`src/rtl/vstu_commit_tracker.sv`:
```
// Tracks AXI write bursts per in-flight vector store and pulses an in-order,
// one-hot completion (with error status) once every burst of a store has its B response.
module vstu_commit_tracker #(
    parameter int unsigned NrVInsn    = 8,
    parameter int unsigned QueueDepth = 4,
    parameter int unsigned CntWidth   = 8
) (
    input  logic                       clk_i,
    input  logic                       rst_ni,
    input  logic                       insn_valid_i,
    input  logic [$clog2(NrVInsn)-1:0] insn_id_i,
    input  logic                       insn_empty_i,
    output logic                       insn_ready_o,
    input  logic                       aw_issued_i,
    input  logic                       aw_last_i,
    input  logic                       b_valid_i,
    input  logic [1:0]                 b_resp_i,
    output logic                       b_ready_o,
    output logic [NrVInsn-1:0]         vinsn_done_o,
    output logic                       done_err_o,
    output logic                       pending_o
);

    localparam int unsigned IdWidth  = $clog2(NrVInsn);
    localparam int unsigned PtrWidth = $clog2(QueueDepth);
    localparam int unsigned OccWidth = PtrWidth + 1;
    localparam logic [OccWidth-1:0] OccFull = OccWidth'(QueueDepth);

    typedef struct packed {
        logic [IdWidth-1:0]  id;
        logic [CntWidth-1:0] issued;
        logic [CntWidth-1:0] acked;
        logic                all_issued;
        logic                err;
    } entry_t;

    // Applies this cycle's AW and B events to one entry's counters and flags.
    function automatic entry_t update_entry(input entry_t e, input logic aw, input logic last,
                                            input logic b, input logic b_err);
        entry_t r;
        r            = e;
        r.issued     = e.issued + CntWidth'(aw);
        r.all_issued = e.all_issued | (aw & last);
        r.acked      = e.acked + CntWidth'(b);
        r.err        = e.err | (b & b_err);
        return r;
    endfunction

    entry_t                entry_reg  [QueueDepth];
    entry_t                entry_next [QueueDepth];
    logic [QueueDepth-1:0] valid_reg, valid_next;
    logic [PtrWidth-1:0]   accept_pnt_reg, accept_pnt_next;
    logic [PtrWidth-1:0]   issue_pnt_reg, issue_pnt_next;
    logic [PtrWidth-1:0]   commit_pnt_reg, commit_pnt_next;
    logic [OccWidth-1:0]   cnt_reg, cnt_next;
    logic [NrVInsn-1:0]    done_reg, done_next;
    logic                  done_err_reg, done_err_next;

    logic   accept, aw_fire, b_fire, pop;
    logic   head_valid, issue_open, issue_skip;
    entry_t head_reg, head_next, issue_reg, new_entry;
    logic   unused_resp;

    assign unused_resp = b_resp_i[0];

    assign insn_ready_o = (cnt_reg != OccFull);
    assign pending_o    = (cnt_reg != '0);
    assign accept       = insn_valid_i && insn_ready_o;

    assign head_reg   = entry_reg[commit_pnt_reg];
    assign head_valid = valid_reg[commit_pnt_reg];
    assign issue_reg  = entry_reg[issue_pnt_reg];
    assign issue_open = valid_reg[issue_pnt_reg] && !issue_reg.all_issued;
    // Empty stores never see an AW, so the issue pointer steps over them.
    assign issue_skip = valid_reg[issue_pnt_reg] && issue_reg.all_issued;
    assign aw_fire    = aw_issued_i && issue_open;

    // Registered state only, so a burst cannot be acked in its own AW cycle.
    assign b_ready_o = head_valid && (head_reg.acked < head_reg.issued);
    assign b_fire    = b_valid_i && b_ready_o;

    always_comb begin
        new_entry            = '0;
        new_entry.id         = insn_id_i;
        new_entry.all_issued = insn_empty_i;
    end

    for (genvar gi = 0; gi < QueueDepth; gi++) begin : g_entry
        logic acc_hit, aw_hit, b_hit;
        assign acc_hit = accept && (accept_pnt_reg == PtrWidth'(gi));
        assign aw_hit  = aw_fire && (issue_pnt_reg == PtrWidth'(gi));
        assign b_hit   = b_fire && (commit_pnt_reg == PtrWidth'(gi));
        assign entry_next[gi] = acc_hit ? new_entry
                              : update_entry(entry_reg[gi], aw_hit, aw_last_i, b_hit, b_resp_i[1]);
        assign valid_next[gi] = acc_hit
                              | (valid_reg[gi] & ~(pop && (commit_pnt_reg == PtrWidth'(gi))));
    end

    // Completion looks at next-state counts so the final B retires the store immediately.
    assign head_next = entry_next[commit_pnt_reg];
    assign pop = head_valid && head_next.all_issued && (head_next.acked == head_next.issued);

    always_comb begin
        accept_pnt_next = accept_pnt_reg + PtrWidth'(accept);
        commit_pnt_next = commit_pnt_reg + PtrWidth'(pop);
        issue_pnt_next  = issue_pnt_reg;
        if ((aw_fire && aw_last_i) || issue_skip) begin
            issue_pnt_next = issue_pnt_reg + PtrWidth'(1);
        end
        cnt_next      = cnt_reg + OccWidth'(accept) - OccWidth'(pop);
        done_next     = '0;
        done_err_next = 1'b0;
        if (pop) begin
            done_next     = NrVInsn'(1) << head_next.id;
            done_err_next = head_next.err;
        end
    end

    always_ff @(posedge clk_i or negedge rst_ni) begin
        if (!rst_ni) begin
            for (int i = 0; i < QueueDepth; i++) begin
                entry_reg[i] <= '0;
            end
            valid_reg      <= '0;
            accept_pnt_reg <= '0;
            issue_pnt_reg  <= '0;
            commit_pnt_reg <= '0;
            cnt_reg        <= '0;
            done_reg       <= '0;
            done_err_reg   <= 1'b0;
        end else begin
            entry_reg      <= entry_next;
            valid_reg      <= valid_next;
            accept_pnt_reg <= accept_pnt_next;
            issue_pnt_reg  <= issue_pnt_next;
            commit_pnt_reg <= commit_pnt_next;
            cnt_reg        <= cnt_next;
            done_reg       <= done_next;
            done_err_reg   <= done_err_next;
        end
    end

    assign vinsn_done_o = done_reg;
    assign done_err_o   = done_err_reg;

    // An AW with nothing left to issue, or one that would wrap the burst counter, is a caller bug.
    a_aw_has_target: assert property (@(posedge clk_i) disable iff (!rst_ni)
        aw_issued_i |-> issue_open);
    a_aw_no_overflow: assert property (@(posedge clk_i) disable iff (!rst_ni)
        aw_fire |-> (issue_reg.issued != '1));

endmodule

```
`config.mk`:
```
export PLATFORM = ihp-sg13g2
export DESIGN_NAME = vstu_commit_tracker
export DESIGN_NICKNAME = d
export VERILOG_FILES = /design/src/rtl/vstu_commit_tracker.sv
export SDC_FILE = /design/constraint.sdc
export NUM_CORES = 1
export LEC_CHECK = 0
export ABC_CLOCK_PERIOD_IN_PS = 3000
export BUFFER_PORTS_ARGS = -buffer_cell sg13g2_buf_2
export CAP_MARGIN = 20
export CORE_MARGIN = 22
export CORE_UTILIZATION = 55
export CTS_CLUSTER_DIAMETER = 150
export DETAILED_ROUTE_END_ITERATION = 12
export HOLD_SLACK_MARGIN = 0.02
export PLACE_DENSITY_LB_ADDON = 0.15
export SETUP_SLACK_MARGIN = 0.5
export SYNTH_ARGS = -nofsm -noshare
export SYNTH_HDL_FRONTEND = slang
export SYNTH_SLANG_ARGS = --single-unit
export TNS_END_PERCENT = 10
```
`constraint.sdc`:
```
create_clock -name clk_i -period 3 [get_ports clk_i]
set_clock_uncertainty 0.1 [all_clocks]
set_input_delay 0.3 -clock clk_i [delete_from_list [all_inputs] [get_ports clk_i]]
set_output_delay 0.3 -clock clk_i [all_outputs]
set_load 0.05 [all_outputs]
```
[Yosys cells after proc, flatten, opt, wreduce, memory -nomap -nowiden]
Index checks and enable logic that the tools add are counted.
Operators by class
  reduce and logical (&&, ||, !) cells: 31
  muxes and demuxes: 19
  divide/modulo/power cells: 0
  equality and inequality tests: 11
  multiply operators: 0
  shift-type cells: 1
  $add $sub $neg: 13
  $lt $le $gt $ge: 5
  bitwise logic cells: 30
Operators by type and width (number)
  $bmux 21 s2: 3
  $mux 21: 6
  $add 8x1->8: 8
  $mux 18: 2
  $logic_and 1x1->1: 25
  $and 1x1->1: 12
  $eq 2x2->1 const B: 6
  $or 1x1->1: 12
  $eq 8x8->1: 1
  $lt 8x8->1: 1
  $mux 8: 1
  $shl 1x3->8 const A: 1
  $eq 2x1->1 const B: 3
  $ge 3x3->1 const B: 2
  $logic_not 2->1: 3
  $lt 2x3->1 const B: 2
  $not 2->3: 2
  $add 2x1->2: 2
  $bmux 1 s2: 2
  $mux 2: 2
  $not 1->1: 4
  $add 3x1->3: 1
  $mux 1: 3
  $ne 3x3->1 const B: 1
  other kinds (5): 5
Word-level totals
  word-level logic and storage cells: 137
  bits in writable memories: 0
  memory bits (read-only): 0
  register bits: 106
  bits in latches: 0
  memories kept: 0

[Longest topological paths before layout]
Gate-level depths: netlist (run 1).
  word-level depth: 20
  depth in mapped cells: 20
  mapped depth without buffers: 12

[Least setup slack after synthesis (run 1)]
Ideal clock, no wire load.
  path kind: flip-flop to flip-flop
  from: register commit_pnt_reg[0]
  to: register cnt_reg[1]
  setup time: 0.122 ns
  path buffers: 3
  arrival time: 2.173 ns
  cell stages (with the launch flop): 16
  setup slack: 0.605 ns
  cell sequence: dfrbpq_1 buf_16 mux4_1 nand2b_2 a221oi_1 nand3b_1 buf_8 and4_1 mux2_1 nor4_1 xor2_1 nor4_1 nand4_1 buf_4 mux2_1 mux2_1
On the way
  cells in the longest elaborated chain, start to end: 16
  elaborated cells between the ends (all ways): 32
Ends and longest elaborated chain
  from (decl): line 54  | logic [PtrWidth-1:0] commit_pnt_reg, commit_pnt_next;
  from (signal assigned): line 136  | commit_pnt_reg <= commit_pnt_next;
  $not 2->3 (not written as such): line 70, 100
  $bmux 21 s2: line 70  | assign head_reg = entry_reg[commit_pnt_reg];
  $mux 18 (not written as such) (2 in series): line 70
  $lt 8x8->1: line 79  | assign b_ready_o = head_valid && (head_reg.acked < head_reg.issued);
  $logic_and 1x1->1: line 79
  $logic_and 1x1->1: line 80  | assign b_fire = b_valid_i && b_ready_o;
  $logic_and 1x1->1: line 92  | assign b_hit = b_fire && (commit_pnt_reg == PtrWidth'(gi));
  $add 8x1->8: line 44  | r.acked = e.acked + CntWidth'(b);
  $mux 21: line 93  | assign entry_next[gi] = acc_hit ? new_entry
  $bmux 21 s2: line 100  | assign head_next = entry_next[commit_pnt_reg];
  $mux 21 (not written as such) (2 in series): line 100
  $eq 8x8->1: line 101  | assign pop = head_valid && head_next.all_issued && (head_next.acked == head_next.issued);
  $logic_and 1x1->1 (*): line 101
  $sub 3x1->3 (*): line 110  | cnt_next = cnt_reg + OccWidth'(accept) - OccWidth'(pop);
  via cnt_next[1]: line 55  | logic [OccWidth-1:0] cnt_reg, cnt_next;
  to (signal assigned): line 137  | cnt_reg <= cnt_next;
  to (decl): line 55
The timed path passes the listed nets; every way through them passes the cells marked *. The select of a mux whose other input is x is not followed.
A chain may end at the register's enable or synchronous reset.

==> impl_summary.txt, run 1 <==
----------------------------------------------------
[Die]
  Die Width ... 193.9 um
  Die H ... 193.9 um
  Boundary pin count ... 24
  Starting utilization of the core area ... 56.01%
  Num tapcells ... 0
  Count of standard-cell rows ... 39
  Std-Cell Core Area ... 22080 um^2
  Die Area ... 37610 um^2

[Layout]
  Antenna cells ... 0
  Area growth from synthesis to layout ... 13.53%
  Final-layout fill cell count ... 1060
  Fraction of layout cells with a size suffix above 1 ... 12.50%
  Number of flip-flops under the largest register name ... 84
  Sequential cell area ... 5196 um^2
  Total Nets Final ... 824
  Number of non-filler instances in the completed layout ... 816
  Area of the multi-input gates ... 6376 um^2

[Logic synthesis]
  Netlist cell types ... 38
  Synthesized netlist cell count ... 700
  Cell types with the largest area share after synthesis ... sg13g2_dfrbpq_1 42%, sg13g2_mux4_1 8.0%, sg13g2_xor2_1 5.0%
  Register area share after synthesis ... 42.00%
  Synthesized net count ... 712
  Dominant cell type by area after synthesis ... sg13g2_dfrbpq_1
  Avg Cell Area, Syn ... 17.66 um^2
  Number of synthesis warnings ... 1
  Mapped cell area ... 12370 um^2
  Post-synthesis register bit count ... 106
  Share of the synthesized area in the top cell type ... 42.00%

[Global routing]
  Wire length of the first global-routing pass ... 39550 um
  Largest net degree at the start of global routing ... 17
  Remaining Overflow, GRT ... 0
  Vias in the first global route ... 5714
  Number of antenna violations at the first check in global routing ... 0
  Gr usage total ... 9.428%

[Detailed routing]
  Metal2 Wirelength ... 12890 um
  DRC violations left ... 0
  Total via count in the routed design ... 5768
  Iter 0 DRT Violations ... 382
  DR WL/cell ... 32.01 um
  Metal4 WL ... 1624 um
  Detailed-route vias per instance ... 7.069
  Number of nets still failing antenna checks after routing ... 0
  Wirelength, routed ... 26120 um
  Total Metal3 wirelength after detailed routing ... 11530 um
  First-pass detailed-route iteration total ... 4

[Critical path]
  Endpoint type of the worst setup path ... flop
  Worst setup SP type ... flop
  Required time of the critical path ... 3.07 ns
  Setup CP Type ... reg2reg
  Reg2reg setup slack ... 0.16 ns
  Crit path max fanout ... 8
  Slowest stage cell on the critical path ... sg13g2_mux4_1
  Worst path most repeated cell ... sg13g2_buf_1
  Arrival @ worst endpoint ... 2.91 ns
  Crit path largest cell delay ... 0.23 ns

[Clock network]
  Worst-skew pair later-pin latency ... 0.31 ns
  Clk sinks ... 106
  Buffer type at the clock tree root ... sg13g2_buf_8
  CTS tree ... built
  TritonCTS buffer count ... 17
  Number of H-tree levels ... 4
  Max Buffers Root-to-Sink ... 2
  Clock slew at reported path FFs ... 0.03 ns

[Timing]
  Final number of hold-violating endpoints ... 0
  Pins over their fanout limit ... 1
  Number of pins with negative max-slew slack in the final report ... 0
  Worst Max-Slew Pin Slew ... 0.4589 ns
  Fin worst setup slack ... 0.1590 ns
  Clock period minus final worst setup slack ... 2.841 ns
  Final critical-path share of the clock period ... 94.70%
  Setup-violating endpoint count in the final report ... 0
  Unrepaired setup endpoints after global routing ... yes
  Tightest slew margin relative to the limit ... 81.70%
  Maximum clock rate ... 352.0 MHz
  Smallest hold slack ... 0.1120 ns
  Sum Neg Setup Slack ... 0 ns

[Placed design]
  Routability congestion estimate from global placement ... 0.4983
  Cell count after placement ... 753
  Minimum setup slack after placement ... -0.05126 ns
  Dpl hpwl ... 19450 um
  Input/output buffers ... 22

[Power and ir drop]
  Pleak ... 600.0 nW
  Total Power Consumption ... 6.669 mW
  Max rail drop VDD ... 0.01114 V
  Pwr Density ... 475.0 nW/um^2

[Worst hold path]
  Worst Hold Class ... in2reg

[Outcome]
  Violated checks ... max-fanout violations
  Outcome ... finished, violations left

[Flow run]
  Number of max-cap violations ... 0

----------------------------------------------------
[cell type report]
class,instances,area share [%]
clock buffer,17,5.338
inverter,21,0.8530
sequential,106,37.02
clock inverter,6,0.2326
multi-input combinational,516,45.42
timing repair buffer,150,11.14
[worst max-delay path: cells and delay by family (launching register included)]
family / cells / cell delay [ns]
buffers and inverters: 21 / 1.59
muxes: 1 / 0.23
and+or+nand+nor: 4 / 0.37
xor gates and xnor gates: 1 / 0.10
AOI/OAI and AO/OA: 1 / 0.17
DFF: 1 / 0.19
[through the flow]
step	area (um^2)	utilization [%]
3_5_place_dp	12580	56.96
4_1_cts	13750	62.28
3_3_place_gp	12580	56.96
6_report	14040	63.58
2_1_floorplan	12370	-
5_1_grt	14040	63.58
[kinds of logic (layout without fill, tap and decap cells)]
logic type | count (synthesis) | in the layout | synth area share [%]
XOR/XNOR | 76 | 76 | 8.922
AND/OR/NAND/NOR | 324 | 324 | 24.59
AO/OA/AOI/OAI | 59 | 59 | 4.781
multiplexers | 57 | 57 | 12.56
buffers and inverters | 78 | 194 | 7.146
flip-flops | 106 | 106 | 42.00
[synth_stat cells]
| cell type | instances |
|---|---|
| sg13g2_a221oi_1 | 6 |
| sg13g2_a21oi_2 | 1 |
| sg13g2_nor4_1 | 8 |
| sg13g2_nor2b_2 | 2 |
| sg13g2_mux2_1 | 31 |
| sg13g2_or2_1 | 5 |
| sg13g2_buf_4 | 5 |
| sg13g2_xor2_1 | 43 |
| sg13g2_nor2_1 | 83 |
| sg13g2_and3_1 | 13 |
| sg13g2_a21o_1 | 1 |
| sg13g2_buf_8 | 8 |
| sg13g2_nand4_1 | 25 |
| sg13g2_nand2b_1 | 24 |
| sg13g2_nor4_2 | 3 |
| sg13g2_nand2b_2 | 3 |
| sg13g2_mux4_1 | 26 |
| sg13g2_buf_16 | 4 |
| sg13g2_buf_1 | 23 |
| sg13g2_a21oi_1 | 23 |
| sg13g2_nand3b_1 | 8 |
| sg13g2_dfrbpq_1 | 106 |
| sg13g2_xnor2_1 | 33 |
| sg13g2_inv_4 | 1 |
| sg13g2_nand3_1 | 16 |
| sg13g2_a22oi_1 | 8 |
| sg13g2_or4_1 | 1 |
| sg13g2_nor2_2 | 2 |
| sg13g2_nand2_1 | 44 |
| sg13g2_nor2b_1 | 18 |
| sg13g2_buf_2 | 17 |
| sg13g2_nor3_1 | 15 |
| sg13g2_nor3_2 | 1 |
| sg13g2_o21ai_1 | 20 |
| sg13g2_and4_1 | 21 |
| sg13g2_and2_1 | 31 |
| sg13g2_inv_1 | 20 |
| sg13g2_or3_1 | 1 |
[worst paths after layout]
check                                        from  depth (start not counted)       endpoint
worst max-delay path            commit_pnt_reg[0]                         28  entry_reg[50]
worst min-delay path                 insn_empty_i                          3   entry_reg[1]
worst max register to register  commit_pnt_reg[0]                         28  entry_reg[50]
worst min register to register      entry_reg[63]                          2  entry_reg[63]
max in group asynchronous                  rst_ni                          4  entry_reg[12]
min in group asynchronous                  rst_ni                          1   entry_reg[2]
[layout by cell type (no fill, tap or decap), drive strengths merged]
cell type  instances
buf              167
dfrbpq           106
nor2              85
nand2             44
xor2              43
xnor2             33
mux2              31
and2              31
inv               27
nand2b            27
mux4              26
nand4             25
a21oi             24
and4              21
o21ai             20
nor2b             20
nand3             16
nor3              16
and3              13
nor4              11
nand3b             8
a22oi              8
a221oi             6
or2                5
or3                1
or4                1
a21o               1
[what timing repair did]
item	in CTS	in global routing
setup endpoints to repair	19	20
resized for setup	27	26
pin swaps	17	21
setup buffers	27	13
hold buffers	0	0
[power breakdown]
group / switching (mW) / internal [mW] / total [mW]
Clock: 0.417 / 0.805 / 1.22
Combinational: 1.37 / 1.49 / 2.86
Sequential: 0.185 / 2.40 / 2.59
Total: 1.98 / 4.69 / 6.67
[metal layers]
metal   vias up  track usage (%)  part of all wire [%]
Metal5        -                0                  0.29
Metal4        8           0.3996                   6.2
Metal3      257            14.99                    44
Metal2     2727            23.31                    49
Metal1     2776                -                     -
(Power assumes the default switching activity.)
==> run 2: changes to the inputs <==
--- a/config.mk
+++ b/config.mk
@@ -5,7 +5,7 @@
 export SDC_FILE = /design/constraint.sdc
 export NUM_CORES = 1
 export LEC_CHECK = 0
-export ABC_CLOCK_PERIOD_IN_PS = 3000
+export ABC_CLOCK_PERIOD_IN_PS = 3100
 export BUFFER_PORTS_ARGS = -buffer_cell sg13g2_buf_2
 export CAP_MARGIN = 20
 export CORE_MARGIN = 22
==> constraint.sdc (replaced) <==
create_clock -name clk_i -period 3.1 [get_ports clk_i]
set_clock_uncertainty 0.1 [all_clocks]
set_input_delay 0.31 -clock clk_i [delete_from_list [all_inputs] [get_ports clk_i]]
set_output_delay 0.31 -clock clk_i [all_outputs]
set_load 0.05 [all_outputs]
==> impl_summary.txt, run 2 (synthesis results as in run 1) <==
----------------------------------------------------
[Outcome]
  Outcome ... finished, violations left
  Violated checks ... max-fanout violations

[Critical path]
  Worst path most repeated cell ... sg13g2_nand4_1
  Reg-to-reg endpoint ... cnt_reg[2]
  Required time of the critical path ... 3.17 ns (+0.10 ns)
  Largest delay share family, worst path ... simple AND/OR/NAND/NOR gates
  Worst setup SP type ... flop
  Crit path largest cell delay ... 0.26 ns (+0.03 ns)
  Buffers plus inverters on the worst setup path ... 5 (-76%)
  Worst-case reg-to-reg path depth ... 17 (-39%)
  Arrival @ worst endpoint ... 2.93 ns (+0.02 ns)
  Critical R2R Launch ... commit_pnt_reg[0]
  Endpoint type of the worst setup path ... flop
  Critical path cell sequence ... buf_2 > mux4_1 > nand2b_2 > a221oi_1 > nand3b_1 > buf_4 > buf_2 > and4_1 > mux2_1 > nor4_2 > xor2_1 > nor4_2 > nand4_1 > buf_4 > buf_8 > nand4_1 > nand4_1
  Crit path max fanout ... 8 (unchanged)
  Setup CP Type ... reg2reg
  Reg2reg setup slack ... 0.24 ns (+0.08 ns)
  Slowest stage cell on the critical path ... sg13g2_mux4_1

[Die]
  Die Width ... 193.9 um (unchanged)
  Die Area ... 37610 um^2 (unchanged)
  Std-Cell Core Area ... 22080 um^2 (unchanged)
  Count of standard-cell rows ... 39 (unchanged)
  Starting utilization of the core area ... 56.01% (unchanged)
  Boundary pin count ... 24 (unchanged)
  Num tapcells ... 0 (unchanged)
  Die H ... 193.9 um (unchanged)

[Clock network]
  Clk sinks ... 106 (unchanged)
  CTS tree ... built
  Number of H-tree levels ... 4 (unchanged)
  Worst-skew pair later-pin latency ... 0.30 ns (about the same)
  Count of hold-fix buffers inserted at cts ... 0 (unchanged)
  Buffer type at the clock tree root ... sg13g2_buf_8
  Clock slew at reported path FFs ... 0.03 ns (about the same)
  Max Buffers Root-to-Sink ... 2 (unchanged)
  TritonCTS buffer count ... 17 (unchanged)

[Layout]
  Most common library cell in the layout ignoring fill and taps ... sg13g2_dfrbpq_1
  Number of non-filler instances in the completed layout ... 791 (-3.1%)
  Area growth from synthesis to layout ... 10.08%
  Antenna cells ... 0 (unchanged)
  Total Nets Final ... 799 (-3.0%)
  Fraction of layout cells with a size suffix above 1 ... 10.75% (-1.8 points)
  Most used cells in the layout excluding fill and tap cells ... 104 x sg13g2_dfrbpq_1, 83 x sg13g2_nor2_1, 80 x sg13g2_buf_1
  Number of flip-flops under the largest register name ... 84 (unchanged)

[Global routing]
  Largest net degree at the start of global routing ... 17 (unchanged)
  Remaining Overflow, GRT ... 0 (unchanged)
  Vias in the first global route ... 5627 (-1.5%)
  Gr usage total ... 9.545% (+0.12 points)
  Wire length of the first global-routing pass ... 40150 um (+1.5%)
  Number of antenna violations at the first check in global routing ... 0 (unchanged)

[Placed design]
  Dpl hpwl ... 19760 um (+1.6%)
  Input/output buffers ... 22 (unchanged)
  Cell count after placement ... 747 (-0.80%)
  Routability congestion estimate from global placement ... 0.4927 (-1.1%)

[Flow run]
  Number of max-cap violations ... 0 (unchanged)

[Timing]
  Setup-violating endpoint count in the final report ... 0 (unchanged)
  Tightest slew margin relative to the limit ... 79.71% (-2.0 points)
  Maximum clock rate ... 349.9 MHz (-0.61%)
  Unrepaired setup endpoints after global routing ... yes
  Number of pins with negative max-slew slack in the final report ... 0 (unchanged)
  Final number of hold-violating endpoints ... 0 (unchanged)
  Clock period minus final worst setup slack ... 2.858 ns (+0.01730 ns)
  Sum Neg Setup Slack ... 0 ns (unchanged)
  Worst Max-Slew Pin Slew ... 0.5088 ns (+0.04985 ns)
  Final critical-path share of the clock period ... 92.20% (-2.5 points)
  Pins over their fanout limit ... 1 (unchanged)

[Detailed routing]
  DR WL/cell ... 33.01 um (+3.1%)
  Detailed-route vias per instance ... 7.070 (about the same)
  First-pass detailed-route iteration total ... 6 (+2)
  Iter 0 DRT Violations ... 271 (-29%)
  Total via count in the routed design ... 5592 (-3.1%)
  Wirelength, routed ... 26110 um (about the same)
  DRC violations left ... 0 (unchanged)
  Number of nets still failing antenna checks after routing ... 0 (unchanged)

[Power and ir drop]
  Max rail drop VDD ... 0.006081 V (-45%)
  Pwr Density ... 450.6 nW/um^2 (-5.2%)
  Pleak ... 616.2 nW (+2.7%)

[Worst hold path]
  HP Start ... insn_empty_i
  Worst Hold Class ... in2reg
  Terminating pin of the worst hold path ... entry_reg[43]
  Instance count along the most critical hold path ... 3 (unchanged)

----------------------------------------------------
[run 2: cell type report]
cell class,count,area (um^2)
clock buffers,17,749.3
flip-flops and latches,106,5196
clock inverters,6,32.66
repair buffers,125,1165
inverters,21,119.8
fillers,1087,8466
multi-input cells,516,6349
[run 2: worst min-delay path: stages]
cell and delay, ns:
sg13g2_buf_2 0.08, sg13g2_nand2_1 0.04, sg13g2_o21ai_1 0.06
[run 2: timing repair]
action,4_1_cts,5_1_grt
setup endpoints to repair,18,18
gates resized for setup,24,4
pin swaps,15,9
setup buffers,14,7
[run 2: power breakdown]
group          internal, mW  switching (mW)
registers              2.32           0.181
clock network         0.779           0.410
logic                  1.18            1.26
[run 2: worst max-delay path by stage]
stage	startpoint	to	slack [ns]	depth (start not counted)
3_3_place_gp	commit_pnt_reg[0]	cnt_reg[2]	0.05	16
2_1_floorplan	commit_pnt_reg[0]	cnt_reg[1]	0.70	15
5_1_grt	commit_pnt_reg[0]	cnt_reg[2]	0.09	18
3_5_place_dp	commit_pnt_reg[0]	cnt_reg[2]	-0.06	16
6_report	commit_pnt_reg[0]	cnt_reg[2]	0.24	17
4_1_cts	commit_pnt_reg[0]	cnt_reg[2]	0.29	19
[run 2: per-stage QoR]
stage | power (mW) | area, um^2 | setup slack, ns | util (%) | hold WS [ns]
3_5_place_dp | 4.710 | 12470 | -0.05717 | 56.49 | 0.1815
5_1_grt | 6.382 | 13610 | 0.09303 | 61.65 | 0.1116
3_3_place_gp | 4.655 | 12470 | 0.04943 | 56.49 | 0.1741
2_1_floorplan | 4.372 | 12370 | 0.7050 | - | 0.1604
6_report | 6.133 | 13610 | 0.2417 | 61.65 | 0.1283
4_1_cts | 6.082 | 13540 | 0.2947 | 61.33 | 0.1080
[run 2: layer usage]
layer / up-vias / wire (um) / track usage [%]
Metal2: 2633 / 13040 / 23.67
Metal4: 2 / 1247 / 0
Metal1: 2724 / - / -
Metal5: - / 8 / 0
Metal3: 233 / 11810 / 15.43
==> run 3: changes to the inputs <==
--- a/config.mk
+++ b/config.mk
@@ -5,7 +5,7 @@
 export SDC_FILE = /design/constraint.sdc
 export NUM_CORES = 1
 export LEC_CHECK = 0
-export ABC_CLOCK_PERIOD_IN_PS = 3100
+export ABC_CLOCK_PERIOD_IN_PS = 3200
 export BUFFER_PORTS_ARGS = -buffer_cell sg13g2_buf_2
 export CAP_MARGIN = 20
 export CORE_MARGIN = 22
==> constraint.sdc (replaced) <==
create_clock -name clk_i -period 3.2 [get_ports clk_i]
set_clock_uncertainty 0.1 [all_clocks]
set_input_delay 0.32 -clock clk_i [delete_from_list [all_inputs] [get_ports clk_i]]
set_output_delay 0.32 -clock clk_i [all_outputs]
set_load 0.05 [all_outputs]
==> impl_summary.txt, run 3 (synthesis results as in run 1) <==
----------------------------------------------------
[Power and ir drop]
  Comb pwr share ... 40.4% (+0.6 points)
  Pleak ... 607.1 nW (-1.5%)
  Internal power contribution ... 4.215 mW (-1.7%)
  Total Power Consumption ... 6.002 mW (-2.1%)
  Max rail drop VDD ... 0.01009 V (+66%)
  Switching Fraction ... 29.77% (-0.34 points)
  Pwr Density ... 434.5 nW/um^2 (-3.6%)
  Part of the power in registers ... 40.6% (-0.2 points)
  Clock power share ... 19.0% (-0.4 points)
  Net load switching power ... 1.787 mW (-3.2%)

[Critical path]
  Buffers plus inverters on the worst setup path ... 7 (+2)
  Crit path largest cell delay ... 0.28 ns (+0.02 ns)
  Required time of the critical path ... 3.26 ns (+0.09 ns)
  Endpoint type of the worst setup path ... flop
  Worst setup SP type ... flop
  Critical path cell sequence ... buf_8 > mux4_1 > buf_1 > nand2b_1 > a221oi_1 > o21ai_1 > buf_8 > buf_16 > buf_1 > and4_1 > xor2_1 > a22oi_1 > and3_1 > nor4_2 > nand4_1 > buf_4 > buf_16 > nand3b_1 > nand4_1
  Arrival @ worst endpoint ... 2.96 ns (+0.03 ns)
  Slowest stage cell on the critical path ... sg13g2_dfrbpq_2
  Setup CP Type ... reg2reg
  Largest delay share family, worst path ... simple AND/OR/NAND/NOR gates
  Crit path max fanout ... 8 (unchanged)

[Timing]
  Smallest hold slack ... 0.1404 ns (+0.01208 ns)
  Fin worst setup slack ... 0.3027 ns (+0.06091 ns)
  Final number of hold-violating endpoints ... 0 (unchanged)
  Number of pins with negative max-slew slack in the final report ... 0 (unchanged)
  Worst Max-Slew Pin Slew ... 0.4263 ns (-0.08246 ns)
  Unrepaired setup endpoints after global routing ... yes
  Tightest slew margin relative to the limit ... 83.00% (+3.3 points)
  Pins over their fanout limit ... 1 (unchanged)
  Maximum clock rate ... 345.1 MHz (-1.3%)
  Sum Neg Setup Slack ... 0 ns (unchanged)
  Setup-violating endpoint count in the final report ... 0 (unchanged)
  Final critical-path share of the clock period ... 90.54% (-1.7 points)
  Clock period minus final worst setup slack ... 2.897 ns (+0.03909 ns)

[Die]
  Starting utilization of the core area ... 56.01% (unchanged)
  Die Area ... 37610 um^2 (unchanged)
  Std-Cell Core Area ... 22080 um^2 (unchanged)
  Boundary pin count ... 24 (unchanged)
  Num tapcells ... 0 (unchanged)
  Die H ... 193.9 um (unchanged)
  Count of standard-cell rows ... 39 (unchanged)
  Die Width ... 193.9 um (unchanged)

[Layout]
  Final-layout fill cell count ... 1070 (-1.6%)
  Antenna cells ... 0 (unchanged)
  Fraction of layout cells with a size suffix above 1 ... 11.01% (+0.27 points)
  Number of flip-flops under the largest register name ... 84 (unchanged)
  Number of non-filler instances in the completed layout ... 808 (+2.1%)
  Total Nets Final ... 816 (+2.1%)
  Area growth from synthesis to layout ... 11.71%
  Cell area after layout ... 13810 um^2 (+1.5%)
  Most used cells in the layout excluding fill and tap cells ... 104 x sg13g2_dfrbpq_1, 91 x sg13g2_buf_1, 83 x sg13g2_nor2_1
  Most common library cell in the layout ignoring fill and taps ... sg13g2_dfrbpq_1
  Final core area utilization ... 62.57% (+0.91 points)

[Detailed routing]
  Total Metal3 wirelength after detailed routing ... 11660 um (-1.2%)
  Number of nets still failing antenna checks after routing ... 0 (unchanged)
  Wirelength, routed ... 25270 um (-3.2%)
  Total via count in the routed design ... 5629 (+0.66%)
  DRC violations left ... 0 (unchanged)
  Iter 0 DRT Violations ... 344 (+27%)
  Metal4 WL ... 1082 um (-13%)
  Detailed-route vias per instance ... 6.967 (-1.5%)
  Metal2 Wirelength ... 12460 um (-4.5%)
  First-pass detailed-route iteration total ... 4 (-2)
  DR WL/cell ... 31.27 um (-5.3%)

[Global routing]
  Remaining Overflow, GRT ... 0 (unchanged)
  Largest net degree at the start of global routing ... 17 (unchanged)
  Gr usage total ... 9.299% (-0.25 points)
  Number of antenna violations at the first check in global routing ... 0 (unchanged)
  Wire length of the first global-routing pass ... 39110 um (-2.6%)
  Vias in the first global route ... 5691 (+1.1%)

[Placed design]
  Minimum setup slack after placement ... -0.01920 ns (+0.03797 ns)
  DP Area ... 12420 um^2 (-0.41%)
  Input/output buffers ... 22 (unchanged)
  Dpl hpwl ... 19180 um (-2.9%)
  Cell count after placement ... 742 (-0.67%)
  Routability congestion estimate from global placement ... 0.5078 (+3.1%)

[Clock network]
  CTS tree ... built
  TritonCTS buffer count ... 17 (unchanged)
  Count of hold-fix buffers inserted at cts ... 0 (unchanged)
  Clock slew at reported path FFs ... 0.03 ns (about the same)
  Buffer type at the clock tree root ... sg13g2_buf_8
  Worst-skew pair later-pin latency ... 0.31 ns (about the same)
  Clk sinks ... 106 (unchanged)
  Max Buffers Root-to-Sink ... 2 (unchanged)
  Number of H-tree levels ... 4 (unchanged)

[Flow run]
  Number of max-cap violations ... 0 (unchanged)

[Worst hold path]
  Worst Hold Class ... in2async

[Outcome]
  Outcome ... finished, violations left
  Violated checks ... max-fanout violations

----------------------------------------------------
-- run 3: cell count changes in the layout (fill, tap and decap cells not counted), sizes merged --
cell / delta
buf: +17
-- run 3: path summary, 6_finish.rpt --
check,endpoint,from,slack (ns),cells after the start
min reg2reg,entry_reg[42],entry_reg[42],0.18,2
min,entry_reg[8],rst_ni,0.14,1
max reg2reg,cnt_reg[2],commit_pnt_reg[0],0.30,19
min in group clk_i,entry_reg[22],insn_empty_i,0.14,3
max in group asynchronous,entry_reg[57],rst_ni,2.02,4
max,cnt_reg[2],commit_pnt_reg[0],0.30,19
-- run 3: worst register-to-register path, stage by stage, from the launching register on --
cell and delay, ns:
sg13g2_dfrbpq_2 0.28, sg13g2_buf_8 0.13, sg13g2_mux4_1 0.27, sg13g2_buf_1 0.10, sg13g2_nand2b_1 0.05, sg13g2_a221oi_1 0.10
sg13g2_o21ai_1 0.16, sg13g2_buf_8 0.12, sg13g2_buf_16 0.08, sg13g2_buf_1 0.08, sg13g2_and4_1 0.16, sg13g2_xor2_1 0.15
sg13g2_a22oi_1 0.12, sg13g2_and3_1 0.14, sg13g2_nor4_2 0.15, sg13g2_nand4_1 0.18, sg13g2_buf_4 0.15, sg13g2_buf_16 0.09
sg13g2_nand3b_1 0.05, sg13g2_nand4_1 0.11
-- run 3: what timing repair did --
item,4_1_cts,5_1_grt
setup endpoints to repair,18,19
hold endpoints to repair,0,0
setup buffers,30,13
pin swaps,15,7
gates resized for setup,32,8
-- run 3: area by class of cell --
cell class / instances / area (um^2) / area share (%)
Inverter: 21 / 119.8 / 0.8669
Timing Repair Buffer: 142 / 1372 / 9.930
Sequential cell: 106 / 5196 / 37.62
Clock inverter: 6 / 32.66 / 0.2364
Clock buffer: 17 / 749.3 / 5.425
Multi-Input combinational cell: 516 / 6343 / 45.92
-- run 3: power groups by stage --
stage | Sequential, mW | Combinational [mW] | Clock (mW)
detailed placement | 2.44 | 2.11 | 0
floorplan | 2.40 | 1.83 | 0
CTS | 2.43 | 2.30 | 1.16
global route | 2.46 | 2.58 | 1.20
global placement | 2.44 | 2.07 | 0
finish | 2.44 | 2.42 | 1.14
-- run 3: metal layers --
layer   up-vias  GRT usage (%)  part of all wire [%]
Metal1     2743              -                     -
Metal2     2707          22.58                    49
Metal3      171          15.35                    46
Metal4        8        0.07265                   4.3
Metal5        -              0                  0.23
